<file path="src/rtl/traffic_phase_timer_pkg.sv">
// Shared phase encodings and lamp constants for the traffic-light pacing timer and sequencer.
// Phase order RED -> GREEN -> YELLOW matches the sequencer's S0 -> S1 -> S2.
package traffic_phase_timer_pkg;

    typedef enum logic [1:0] {
        PH_RED    = 2'd0,
        PH_GREEN  = 2'd1,
        PH_YELLOW = 2'd2
    } phase_t;

    // One-hot lamp drive, bit order {R, G, B}
    localparam logic [2:0] RGB_RED   = 3'b100;
    localparam logic [2:0] RGB_GREEN = 3'b010;
    localparam logic [2:0] RGB_BLUE  = 3'b001;

    function automatic phase_t next_phase(input phase_t p);
        case (p)
            PH_RED:   next_phase = PH_GREEN;
            PH_GREEN: next_phase = PH_YELLOW;
            default:  next_phase = PH_RED;
        endcase
    endfunction

endpackage

</file>
<file path="src/rtl/traffic_phase_timer_dwell.sv">
// phase_dwell_counter: loadable down-counter that holds at zero; load beats decrement.
// tc_o flags a zero count so the owner can act on the next enabled tick.
module phase_dwell_counter #(
    parameter int               CNT_W   = 8,
    parameter logic [CNT_W-1:0] RST_VAL = '0
) (
    input  logic             clk_i,
    input  logic             rst_i,
    input  logic             en_i,
    input  logic             load_i,
    input  logic [CNT_W-1:0] load_val_i,
    output logic [CNT_W-1:0] count_o,
    output logic             tc_o
);

    logic [CNT_W-1:0] count_q, count_d;

    always_comb begin
        count_d = count_q;
        if (load_i)
            count_d = load_val_i;
        else if (en_i && count_q != '0)
            count_d = count_q - 1'b1;
    end

    always_ff @(posedge clk_i) begin
        if (rst_i) count_q <= RST_VAL;
        else       count_q <= count_d;
    end

    assign count_o = count_q;
    assign tc_o    = (count_q == '0);

endmodule

</file>
<file path="src/rtl/traffic_phase_timer.sv">
// Phase pacing timer: counts per-phase dwell and strobes Advance when a phase expires.
// Define PED_REQUEST_EN to enable pedestrian latching and GREEN truncation.
module traffic_phase_timer
    import traffic_phase_timer_pkg::*;
#(
    parameter int CNT_W        = 8,
    parameter int RED_TICKS    = 10,
    parameter int GREEN_TICKS  = 8,
    parameter int YELLOW_TICKS = 3,
    parameter int MIN_GREEN    = 2
) (
    input  logic             Clock,
    input  logic             Reset,
    input  logic             Enable,
    input  logic             Ped_Req,
    output logic             Advance,
    output logic [1:0]       Phase,
    output logic [CNT_W-1:0] Remaining,
    output logic             Ped_Pending
);

    localparam logic [CNT_W-1:0] RED_M1    = CNT_W'(RED_TICKS - 1);
    localparam logic [CNT_W-1:0] GREEN_M1  = CNT_W'(GREEN_TICKS - 1);
    localparam logic [CNT_W-1:0] YELLOW_M1 = CNT_W'(YELLOW_TICKS - 1);
    localparam logic [CNT_W-1:0] MIN_M1    = CNT_W'(MIN_GREEN - 1);

    phase_t           phase_q, phase_d;
    logic             adv_q, adv_d;
    logic             ped_q, ped_d;
    logic             ld;
    logic [CNT_W-1:0] ld_val;
    logic [CNT_W-1:0] cnt;
    logic             tc;
    logic             ped_now;

`ifdef PED_REQUEST_EN
    assign ped_now = ped_q | Ped_Req;
`else
    logic unused_ped_req;
    assign unused_ped_req = Ped_Req;
    assign ped_now        = 1'b0;
`endif

    always_comb begin
        phase_d = phase_q;
        adv_d   = 1'b0;
        ld      = 1'b0;
        ld_val  = RED_M1;
        ped_d   = ped_now;
        case (phase_q)
            PH_RED, PH_GREEN, PH_YELLOW: begin
                if (Enable && tc) begin
                    phase_d = next_phase(phase_q);
                    adv_d   = 1'b1;
                    ld      = 1'b1;
                    case (phase_q)
                        // a request already pending shortens GREEN from its very first tick
                        PH_RED:   ld_val = ped_now ? MIN_M1 : GREEN_M1;
                        PH_GREEN: ld_val = YELLOW_M1;
                        default: begin
                            ld_val = RED_M1;
`ifdef PED_REQUEST_EN
                            ped_d  = Ped_Req;
`endif
                        end
                    endcase
                end else if (phase_q == PH_GREEN && ped_now && cnt > MIN_M1) begin
                    ld     = 1'b1;
                    ld_val = MIN_M1;
                end
            end
            default: begin
                // unreachable encoding: force RED and strobe so the sequencer resyncs
                phase_d = PH_RED;
                adv_d   = 1'b1;
                ld      = 1'b1;
                ld_val  = RED_M1;
            end
        endcase
    end

    always_ff @(posedge Clock) begin
        if (Reset) begin
            phase_q <= PH_RED;
            adv_q   <= 1'b0;
            ped_q   <= 1'b0;
        end else begin
            phase_q <= phase_d;
            adv_q   <= adv_d;
            ped_q   <= ped_d;
        end
    end

    phase_dwell_counter #(
        .CNT_W   (CNT_W),
        .RST_VAL (RED_M1)
    ) u_dwell (
        .clk_i      (Clock),
        .rst_i      (Reset),
        .en_i       (Enable),
        .load_i     (ld),
        .load_val_i (ld_val),
        .count_o    (cnt),
        .tc_o       (tc)
    );

    assign Advance     = adv_q;
    assign Phase       = phase_q;
    assign Remaining   = cnt;
    assign Ped_Pending = ped_q;

endmodule

</file>
<file path="config.mk">
export PLATFORM = asap7
export DESIGN_NAME = traffic_phase_timer
export DESIGN_NICKNAME = d
export VERILOG_FILES = /design/src/rtl/traffic_phase_timer_pkg.sv /design/src/rtl/traffic_phase_timer_dwell.sv /design/src/rtl/traffic_phase_timer.sv
export SDC_FILE = /design/constraint.sdc
export NUM_CORES = 1
export LEC_CHECK = 0
export ABC_AREA = 1
export BUFFER_PORTS_ARGS = -buffer_cell BUFx2_ASAP7_75t_R
export CAP_MARGIN = 20
export CORE_AREA = 1.2 1.2 6 6.2
export CORNER = BC
export DETAILED_ROUTE_END_ITERATION = 6
export DIE_AREA = 0 0 7.2 7.4
export GPL_ROUTABILITY_DRIVEN = 0
export GPL_TIMING_DRIVEN = 0
export PLACE_DENSITY = 0.77
export SETUP_SLACK_MARGIN = 30.0
export SLEW_MARGIN = 20
export SYNTH_ARGS = -nofsm -noshare
export SYNTH_HDL_FRONTEND = slang
export SYNTH_SLANG_ARGS = --single-unit
</file>
<file path="constraint.sdc">
# times in ps, capacitances in fF
create_clock -name Clock -period 160 [get_ports Clock]
set_input_delay 8 -clock Clock [delete_from_list [all_inputs] [get_ports Clock]]
set_output_delay 8 -clock Clock [all_outputs]
set_load 0.5 [all_outputs]
</file>
==> run_results.csv, run 1 <==
group,metric,value,unit
status,status,"finished clean",
die,io_pins,16,
route,drt-pass1-iter-count,1,
cts,clkLatencyLatePin,30,ps
timing,fin_setup_tns,0,ps
setup_path,required,183,ps
route,num_vias,835,
die,die_y,7.400,µm
finish,final_area,14.23,µm²
logic_synthesis,ys_warn_count,1,
finish,area_growth,32.61,%
timing,whs,3.463,ps
finish,fillers,122,
power_and_ir_drop,p_leak,9.531,nW
finish,multiInputGateArea,6.386,µm²
logic_synthesis,ys_seq_area_share,29.89,%
flow_run,maxCapViolations,0,
timing,period_needed,159.3,ps
logic_synthesis,syn-mean-instance-area,0.1154,µm²
cts,cts_tree,"done",
route,m3WireLength,95,µm
die,start_util,49.20,%
place,numPortBuffers,12,
route,ant_nets,0,
cts,clk_pin_slew,16,ps
setup_path,end_kind,"flop",
timing,maxSlewHeadroom,89.12,%
cts,cts-root-buf,"BUFx2",
setup_path,worstSetupPathType,"reg2reg",
cts,cts.htree.levels,1,
grt,grt_pass1_vias,809,
route,drt_iter0_drc,0,
timing,worst_slew_pin_slew,34.83,ps
finish,regArea,3.237,µm²
timing,hold_viol_final,0,
place,dpl.hpwl,147.3,µm
grt,grt_usage,5.001,%
place,placed_area,12.63,µm²
setup_path,crit_fanout,5,
timing,fmax,6276,MHz
logic_synthesis,synth_seq_cells,11,
cts,clockBufferDepth,2,
timing,rsz0062_at_grt,"yes",
power_and_ir_drop,power_density,17850,nW/µm²
logic_synthesis,ys_types,23,
setup_path,path_common_cell,"NAND2x2",
setup_path,cp.arrival,183,ps
power_and_ir_drop,ir_worst_vdd,6.163,mV
cts,cts.sinks,11,
route,wire_per_inst,1.286,µm
timing,period_share,99.59,%
min_path,hold_class,"in2reg",
finish,drive_gt1_share,45.83,%
die,die_area,53.28,µm²
setup_path,path_buf_inv,2,
setup_path,crit_path_start_kind,"flop",
die,die_w,7.200,µm
route,drc_errors,0,
finish,num-nets-final,125,
timing,clock_skew,1.841,ps
route,drt_wl_total,198,µm
logic_synthesis,syn_nets,97,
timing,slew_viol_final,0,
route,wl_m4,14,µm
setup_path,cp_slowest_cell,"DFFHQNx2",
timing,final-setup-viol-count,0,
route,wl_m2,77,µm
setup_path,cpPeakStageDelay,47,ps
grt,grt_max_degree,9,
die,fp-row-count,17,
finish,finalCoreUtilization,65.24,%
route,post_drt_via_cell_ratio,5.422,
grt,grt_overflow,0,
grt,grt_pass1_wl,326,µm
finish,diodes,0,
setup_path,crit_chain,"NAND2x2 > NOR2x2 > NAND2x2 > INVx4 > AO21x2 > INVx2 > NAND2x1 > AOI21x1",
die,core,21.81,µm²
setup_path,critical-path-top-delay-family,"simple AND/OR/NAND/NOR gates",
logic_synthesis,synth_cells,93,
cts,cts_buffers,3,
logic_synthesis,synth_area,10.73,µm²
## worst reg2reg max path: cells and delay by family, from the launching register on
family / cells / stage delay [ps]
AO/OA/AOI/OAI: 2 / 35
buffers and inverters: 2 / 18
flip-flops: 1 / 47
AND/OR/NAND/NOR: 4 / 53
## synth_stat cells
cell / instances / area share [%]
INVx1: 18 / 7.3
NAND2x1: 12 / 9.8
DFFHQNx1: 11 / 30
AOI21x1: 8 / 8.7
NOR2x1: 7 / 5.7
OAI21x1: 7 / 7.6
AND2x2: 4 / 3.3
AO21x1: 3 / 2.4
BUFx2: 3 / 2.0
NAND2x2: 3 / 4.1
OA21x2: 3 / 2.9
AOI211x1: 2 / 3.3
INVx2: 2 / 1.1
AND4x2: 1 / 1.1
AO21x2: 1 / 0.95
AOI22x1: 1 / 1.4
INVx4: 1 / 0.82
NAND3x1: 1 / 1.5
NOR2x2: 1 / 1.4
NOR3x1: 1 / 1.5
TIELOx1: 1 / 0.41
XNOR2x2: 1 / 1.5
XOR2x2: 1 / 1.5
## per-stage QoR
stage          total power, W  worst slack, ps  cells
2_1_floorplan       0.0001667           -6.145     93
3_3_place_gp        0.0001752           -12.97    139
3_5_place_dp        0.0001763           -14.64    139
4_1_cts             0.0002544            2.503    153
5_1_grt             0.0002637           -3.839    154
6_report            0.0002540           0.6550    154
## state kept, by name, indices dropped and copies added, names as in the netlist
register / count
Advance: 1
Phase: 2
u_dwell.count_o: 8
## cell families (layout without fill, tap and decap cells)
| kind of cell | Yosys count | after routing | synth area share [%] |
|---|---|---|---|
| simple gates | 30 | 30 | 28.26 |
| compound gates | 25 | 25 | 27.17 |
| buf+inv | 24 | 51 | 11.28 |
| flops | 11 | 11 | 29.89 |
| xor+xnor | 2 | 2 | 2.989 |
| other cells | 1 | 1 | 0.4076 |
## metal layers
layer,track usage [%],part of all wire [%]
M5,2.860,5.6
M2,9.773,39
M4,1.994,7.1
M7,0,0
M6,0,0
M3,9.962,48
## worst paths after layout
check | slack (ps) | end | cells past startpoint | startpoint
worst max-delay path | 0.7 | u_dwell.count_o[1] | 8 | u_dwell.count_o[0]
worst min-delay path | 3 | u_dwell.count_o[5] | 3 | Reset
worst max register to register | 0.7 | u_dwell.count_o[1] | 8 | u_dwell.count_o[0]
worst min register to register | 46 | u_dwell.count_o[4] | 1 | u_dwell.count_o[4]
## layout make-up
| cell class | instances | share of cell area, % |
|---|---|---|
| tie cells | 1 | 0.3074 |
| multi-input cells | 57 | 44.88 |
| repair buffers | 23 | 14.04 |
| plain buffers | 3 | 1.537 |
| flip-flops and latches | 11 | 22.75 |
| inverters | 21 | 7.479 |
| well taps | 34 | 6.967 |
| clock buffers | 4 | 2.049 |
## repair_timing
action                                  in CTS  in global routing
setup buffers                                9                  1
gates cloned                                 0                  0
endpoints found under the setup margin      11                 12
endpoints found under the hold margin        4                  0
resized for setup                            3                  4
hold buffers                                 1                  0
pin swaps                                    5                  1
## where the power goes
group / leakage, nW / switching (W) / internal [W]
sequential: 1.82 / 0.00000449 / 0.000110
combinational: 7.54 / 0.0000361 / 0.0000333
clock: 0.174 / 0.0000365 / 0.0000332
total: 9.53 / 0.0000771 / 0.000177
## placed cells by master (no fill, tap or decap)
cell | Yosys | layout
OAI21x1 | 7 | 7
AOI22x1 | 1 | 1
NAND2x1 | 12 | 11
NOR2x2 | 1 | 2
AND2x2 | 4 | 4
INVx4 | 1 | 2
NAND3x1 | 1 | 1
AO21x1 | 3 | 3
BUFx3 | 0 | 7
XNOR2x2 | 1 | 1
BUFx6f | 0 | 3
XOR2x2 | 1 | 1
AO21x2 | 1 | 1
AOI211x1 | 2 | 2
BUFx2 | 3 | 20
OA21x2 | 3 | 3
DFFHQNx1 | 11 | 9
TIELOx1 | 1 | 1
INVx2 | 2 | 4
NOR3x1 | 1 | 1
AOI21x1 | 8 | 8
INVx1 | 18 | 15
AND4x2 | 1 | 1
DFFHQNx2 | 0 | 2
NAND2x2 | 3 | 4
NOR2x1 | 7 | 6
(Power assumes the default switching activity.)
==> run 2: changes to the inputs <==
- ABC_AREA: 1 -> default
- CORE_AREA: 1.2 1.2 6 6.2 -> 1.2 1.2 5.8 6
- DIE_AREA: 0 0 7.2 7.4 -> 0 0 7 7.2
- PLACE_DENSITY: 0.77 -> 0.75
==> run 2 against run 1 <==
Net effect: worst hold slack worse by 1.7 ps; via count shrank 16%; sequential power fell by 4%; register-to-register slack about the same; cell count shrank 9.7%; critical path type unchanged; sequential share of layout area is 2.1 points higher; count of clock-buffer cells in the layout unchanged; clock power fell by 2%; setup slack improved by 0.84 ps.
==> run_results.csv, run 2 <==
group,metric,value,unit
grt,grt_pass1_wl,291,µm
setup_path,required,182,ps
route,wire_per_inst,1.216,µm
cts,clk_pin_slew,15,ps
die,die_y,7.200,µm
finish,final_area,13.01,µm²
grt,grt_pass1_vias,685,
cts,cts.sinks,11,
die,core,20.82,µm²
logic_synthesis,ys_seq_area_share,34.43,%
logic_synthesis,synth_ff_type,"DFFHQNx1",
setup_path,worstSetupPathType,"reg2reg",
min_path,hold_class,"in2reg",
finish,diodes,0,
timing,rsz0062_at_grt,"yes",
die,start_util,44.75,%
finish,largest_reg_flops,8,
logic_synthesis,synth_area,9.317,µm²
die,die_w,7,µm
route,drt_iter0_drc,10,
power_and_ir_drop,ir_worst_vdd,4.769,mV
finish,layout_commonest_cell,"BUFx2",
timing,hold_viol_final,0,
logic_synthesis,ys_warn_count,1,
setup_path,crit_fanout,8,
route,post_drt_via_cell_ratio,5.050,
route,drt_wl_total,169,µm
route,num_vias,702,
grt,grt_usage,4.533,%
cts,cts.htree.levels,1,
setup_path,reg2reg_from,"u_dwell.count_o[1]",
min_path,min_path_cells,3,
route,drt-pass1-iter-count,2,
logic_synthesis,synth_area_leaders,"DFFHQNx1, OA21x2, NOR2x1",
logic_synthesis,ys_types,26,
place,post-place-ws,-19.48,ps
cts,cts_tree,"done",
power_and_ir_drop,power_density,16940,nW/µm²
timing,worst_slew_pin_slew,40.33,ps
timing,final-setup-viol-count,0,
min_path,hp-start,"Reset",
timing,whs,1.798,ps
logic_synthesis,syn-mean-instance-area,0.1226,µm²
min_path,hold_path_end,"Advance",
cts,cts_buffers,3,
logic_synthesis,synth_seq_cells,11,
logic_synthesis,synth_top_area_share,34.43,%
die,io_pins,16,
timing,maxSlewHeadroom,87.40,%
place,dpl.hpwl,120.3,µm
timing,period_share,99.06,%
power_and_ir_drop,power.total,0.0002203,W
setup_path,r2r_slack,1,ps
timing,setup_slack,1.498,ps
finish,drive_gt1_share,52.38,%
setup_path,crit_start,"u_dwell.count_o[1]",
timing,fin_setup_tns,0,ps
setup_path,r2r_cells,5,
setup_path,end_kind,"flop",
cts,clkLatencyLatePin,29,ps
grt,grt_max_degree,9,
place,numPortBuffers,12,
logic_synthesis,yosysMostFrequentCell,"INVx1",
logic_synthesis,synth_top_cell_by_area,"DFFHQNx1",
timing,fmax,6309,MHz
setup_path,cp.arrival,181,ps
setup_path,reg2reg_to,"Phase[0]",
logic_synthesis,synth_cells,76,
route,drc_errors,0,
grt,grt_overflow,0,
place,placed_area,11.21,µm²
finish,area_growth,39.59,%
die,fp-row-count,17,
timing,clock_skew,1.612,ps
cts,cts-root-buf,"BUFx2",
route,ant_nets,0,
finish,final_cell_mix,"BUFx2, INVx1, BUFx3",
logic_synthesis,syn_nets,80,
timing,slew_viol_final,0,
power_and_ir_drop,p_leak,9.338,nW
logic_synthesis,yosys-top-cells-count,"INVx1, DFFHQNx1, NOR2x1, OA21x2, AND3x1",
status,status,"finished clean",
die,die_area,50.40,µm²
flow_run,maxCapViolations,0,
logic_synthesis,synthArstFlopShare,0,%
finish,num-nets-final,110,
timing,period_needed,158.5,ps
setup_path,crit_path_start_kind,"flop",
cts,clockBufferDepth,2,
[run 2: stage by stage]
step | cells | util, %
floorplan | 76 | -
global placement | 122 | 53.85
detailed placement | 122 | 53.85
CTS | 135 | 60.36
global route | 139 | 62.47
finish | 139 | 62.47
[run 2: kinds of logic (layout without fill, tap and decap cells)]
logic type,after synthesis,after routing,synth area share (%)
AO/OA/AOI/OAI,19,19,23.32
other,1,1,0.4695
XOR/XNOR,2,2,3.599
buffers and inverters,18,47,12.68
AND/OR/NAND/NOR,25,25,25.51
flip-flops,11,11,34.43
[run 2: final cells by class]
class                   count  area, µm²
plain buffers               5     0.6269
fillers                   135      7.815
tie cells                   1    0.04374
flip-flops and latches     11      3.237
well taps                  34     0.9914
repair buffers             25      2.172
multi-input cells          46      5.059
inverters                  13     0.5832
clock buffers               4     0.2916
[run 2: per-layer routing]
metal | track usage (%) | routed length (µm)
M2 | 8.953 | 65
M3 | 9.343 | 82
M4 | 1.884 | 14
M5 | 1.903 | 7
M6 | 0 | 0
M7 | 0 | 0
[run 2: how the worst max path moves through the flow]
stage,endpoint,slack [ps],depth (start not counted)
finish,Phase[0],1,5
global route,Phase[0],-2,5
CTS,Phase[0],0.7,5
detailed placement,Phase[0],-19,5
global placement,Phase[0],-18,5
floorplan,Phase[0],-14,5
[run 2: repair_timing]
item / CTS / global route
setup buffers: 8 / 4
hold buffers: 1 / 0
endpoints found under the hold margin: 1 / 0
resized for setup: 4 / 3
pin swaps: 8 / 6
endpoints found under the setup margin: 12 / 12
[run 2: report_power, final]
part / leakage, nW / switching [W] / internal (W) / total, W
Sequential: 1.82 / 0.00000198 / 0.000108 / 0.000110
Combinational: 7.34 / 0.0000185 / 0.0000232 / 0.0000417
Clock: 0.174 / 0.0000350 / 0.0000332 / 0.0000682
Total: 9.34 / 0.0000555 / 0.000165 / 0.000220
[run 2: critical path, cell delays in order, from the launching register on]
cell      delay [ps]
DFFHQNx2          43
AND4x2            29
AND4x1            25
BUFx6f            17
XNOR2x1           16
AND3x2            20
==> run 3: changes to the inputs <==
- BUFFER_PORTS_ARGS: -buffer_cell BUFx2_ASAP7_75t_R -> default
- CORE_AREA: 1.2 1.2 5.8 6 -> 1.2 1.2 5.7 5.9
- DIE_AREA: 0 0 7 7.2 -> 0 0 6.9 7.1
- DONT_BUFFER_PORTS: default -> 1
- PLACE_DENSITY: 0.75 -> 0.7
==> run 3 against run 2 <==
Net effect: clock skew grew 0.36 ps; core utilization shrank 1.5 points; sequential power is essentially flat; clock power grew 3%; combinational power shrank 12%; cell count shrank 12%; final area shrank 10%; register-to-register slack gained 2 ps; worst hold slack lost 1.3 ps; count of clock-buffer cells in the layout is the same; critical path depth is the same; critical endpoint unchanged; largest power group unchanged; highest routed layer unchanged.
==> run_results.csv, run 3 (synthesized netlist as in run 2, its figures left out) <==
group,metric,value,unit
min_path,hold_class,"in2reg",
setup_path,end_kind,"flop",
status,status,"finished clean",
flow_run,maxCapViolations,0,
setup_path,reg2reg_from,"u_dwell.count_o[0]",
die,start_util,48.71,%
setup_path,r2r_slack,3,ps
setup_path,worstSetupPathDepth,5,
power_and_ir_drop,power_density,18590,nW/µm²
power_and_ir_drop,p_leak,7.906,nW
place,dpl.hpwl,119.1,µm
place,post-place-ws,-20.09,ps
finish,area_growth,25.19,%
finish,largest_reg_flops,8,
setup_path,cp.arrival,179,ps
timing,hold_viol_final,0,
setup_path,path_buf_inv,1,
grt,grt_pass1_wl,278,µm
die,die_w,6.900,µm
timing,clock_skew,1.971,ps
timing,period_share,97.86,%
setup_path,reg2reg_to,"Phase[0]",
setup_path,crit_chain,"AND4x2 > AND4x1 > BUFx6f > XNOR2x1 > AND3x2",
grt,grt_max_degree,9,
cts,cts_tree,"done",
cts,clk_pin_slew,17,ps
setup_path,crit_fanout,8,
route,ant_nets,0,
die,fp-row-count,16,
timing,rsz0062_at_grt,"yes",
setup_path,crit_path_start_kind,"flop",
die,core,19.13,µm²
setup_path,crit_start,"u_dwell.count_o[0]",
timing,setup_slack,3.419,ps
route,num_vias,681,
die,io_pins,16,
route,wire_per_inst,1.374,µm
cts,cts.htree.levels,1,
grt,grt_usage,4.442,%
timing,fmax,6386,MHz
route,drt_iter0_drc,3,
setup_path,cpPeakStageDelay,43,ps
finish,drive_gt1_share,45.05,%
setup_path,worstSetupPathType,"reg2reg",
power_and_ir_drop,ir_worst_vdd,6.311,mV
cts,clkLatencyLatePin,30,ps
timing,maxSlewHeadroom,87.12,%
setup_path,cp_slowest_cell,"DFFHQNx2",
power_and_ir_drop,switching_share,25.82,%
place,dp.cells,108,
finish,stdcell_count,123,
power_and_ir_drop,p_int,0.0001608,W
route,drt_wl_total,169,µm
cts,cts.sinks,11,
power_and_ir_drop,clkPwrFrac,32.3,%
timing,period_needed,156.6,ps
finish,layout_commonest_cell,"INVx1",
cts,cts_buffers,3,
timing,whs,0.5282,ps
cts,clockBufferDepth,2,
grt,grt_overflow,0,
cts,cts-root-buf,"BUFx2",
timing,worst_slew_pin_slew,41.20,ps
grt,grt_pass1_vias,647,
route,post_drt_via_cell_ratio,5.537,
timing,slew_viol_final,0,
finish,num-nets-final,96,
setup_path,critPathCapture,"Phase[0]",
finish,final_cell_mix,"INVx1, DFFHQNx1, BUFx2",
die,die_area,48.99,µm²
power_and_ir_drop,p_seq_share,50.8,%
power_and_ir_drop,combPwrFrac,16.9,%
route,drc_errors,0,
place,numPortBuffers,0,
power_and_ir_drop,power_switching,0.00005599,W
setup_path,required,183,ps
finish,diodes,0,
die,die_y,7.100,µm
setup_path,r2r_cells,5,
route,drt-pass1-iter-count,2,
setup_path,critical-path-top-delay-family,"simple AND/OR/NAND/NOR gates",
timing,final-setup-viol-count,0,
-- run 3: power groups by stage --
stage / registers [W] / logic (W) / clock network, W
CTS: 0.000110 / 0.0000365 / 0.0000691
global route: 0.000110 / 0.0000387 / 0.0000749
global placement: 0.000116 / 0.0000260 / 0
detailed placement: 0.000117 / 0.0000263 / 0
finish: 0.000110 / 0.0000367 / 0.0000700
floorplan: 0.000116 / 0.0000244 / 0
-- run 3: repair_timing --
action / in CTS / in global routing
hold buffers: 3 / 0
setup buffers: 7 / 1
endpoints found under the setup margin: 11 / 11
endpoints found under the hold margin: 10 / 0
gates resized for setup: 2 / 1
pin swaps: 3 / 0
cloned: 0 / 0
-- run 3: worst min path at each step --
| stage | end | depth (start not counted) | startpoint |
|---|---|---|---|
| global placement | Advance | 1 | Reset |
| detailed placement | Advance | 1 | Reset |
| finish | u_dwell.count_o[0] | 3 | Enable |
| CTS | Advance | 3 | Reset |
| global route | u_dwell.count_o[0] | 3 | Enable |
| floorplan | Advance | 1 | Reset |
-- run 3: layout make-up --
class,instances,area (µm²)
tap,32,0.9331
clock buffer,4,0.2916
timing repair buffer,11,0.9185
multi-input combinational,46,5.059
sequential,11,3.237
inverter,13,0.5686
buffer,5,0.6124
fill,122,7.465
tie,1,0.04374
-- run 3: per-layer routing --
layer	vias up	GRT usage (%)	wire (µm)
M7	-	0	0
M6	0	0	0
M5	0	2.639	11
M4	13	1.083	9
M3	39	9.328	80
M2	353	8.571	68
M1	276	-	-
-- run 3: tightest hold or removal path: cells and delay by family --
family	cells	cell delay, ps
simple gates	1	10
compound gates	1	7
buf+inv	1	16
-- run 3: metrics by stage --
| step | utilization (%) | power, W | setup TNS [ps] | area [µm²] |
|---|---|---|---|---|
| 3_3_place_gp | 53.73 | 0.0001425 | -76.05 | 10.28 |
| 2_1_floorplan | - | 0.0001403 | -45.40 | 9.346 |
| 5_1_grt | 60.98 | 0.0002237 | 0 | 11.66 |
| 4_1_cts | 60.21 | 0.0002159 | 0 | 11.52 |
| 3_5_place_dp | 53.73 | 0.0001428 | -81.12 | 10.28 |
| 6_report | 60.98 | 0.0002168 | 0 | 11.66 |
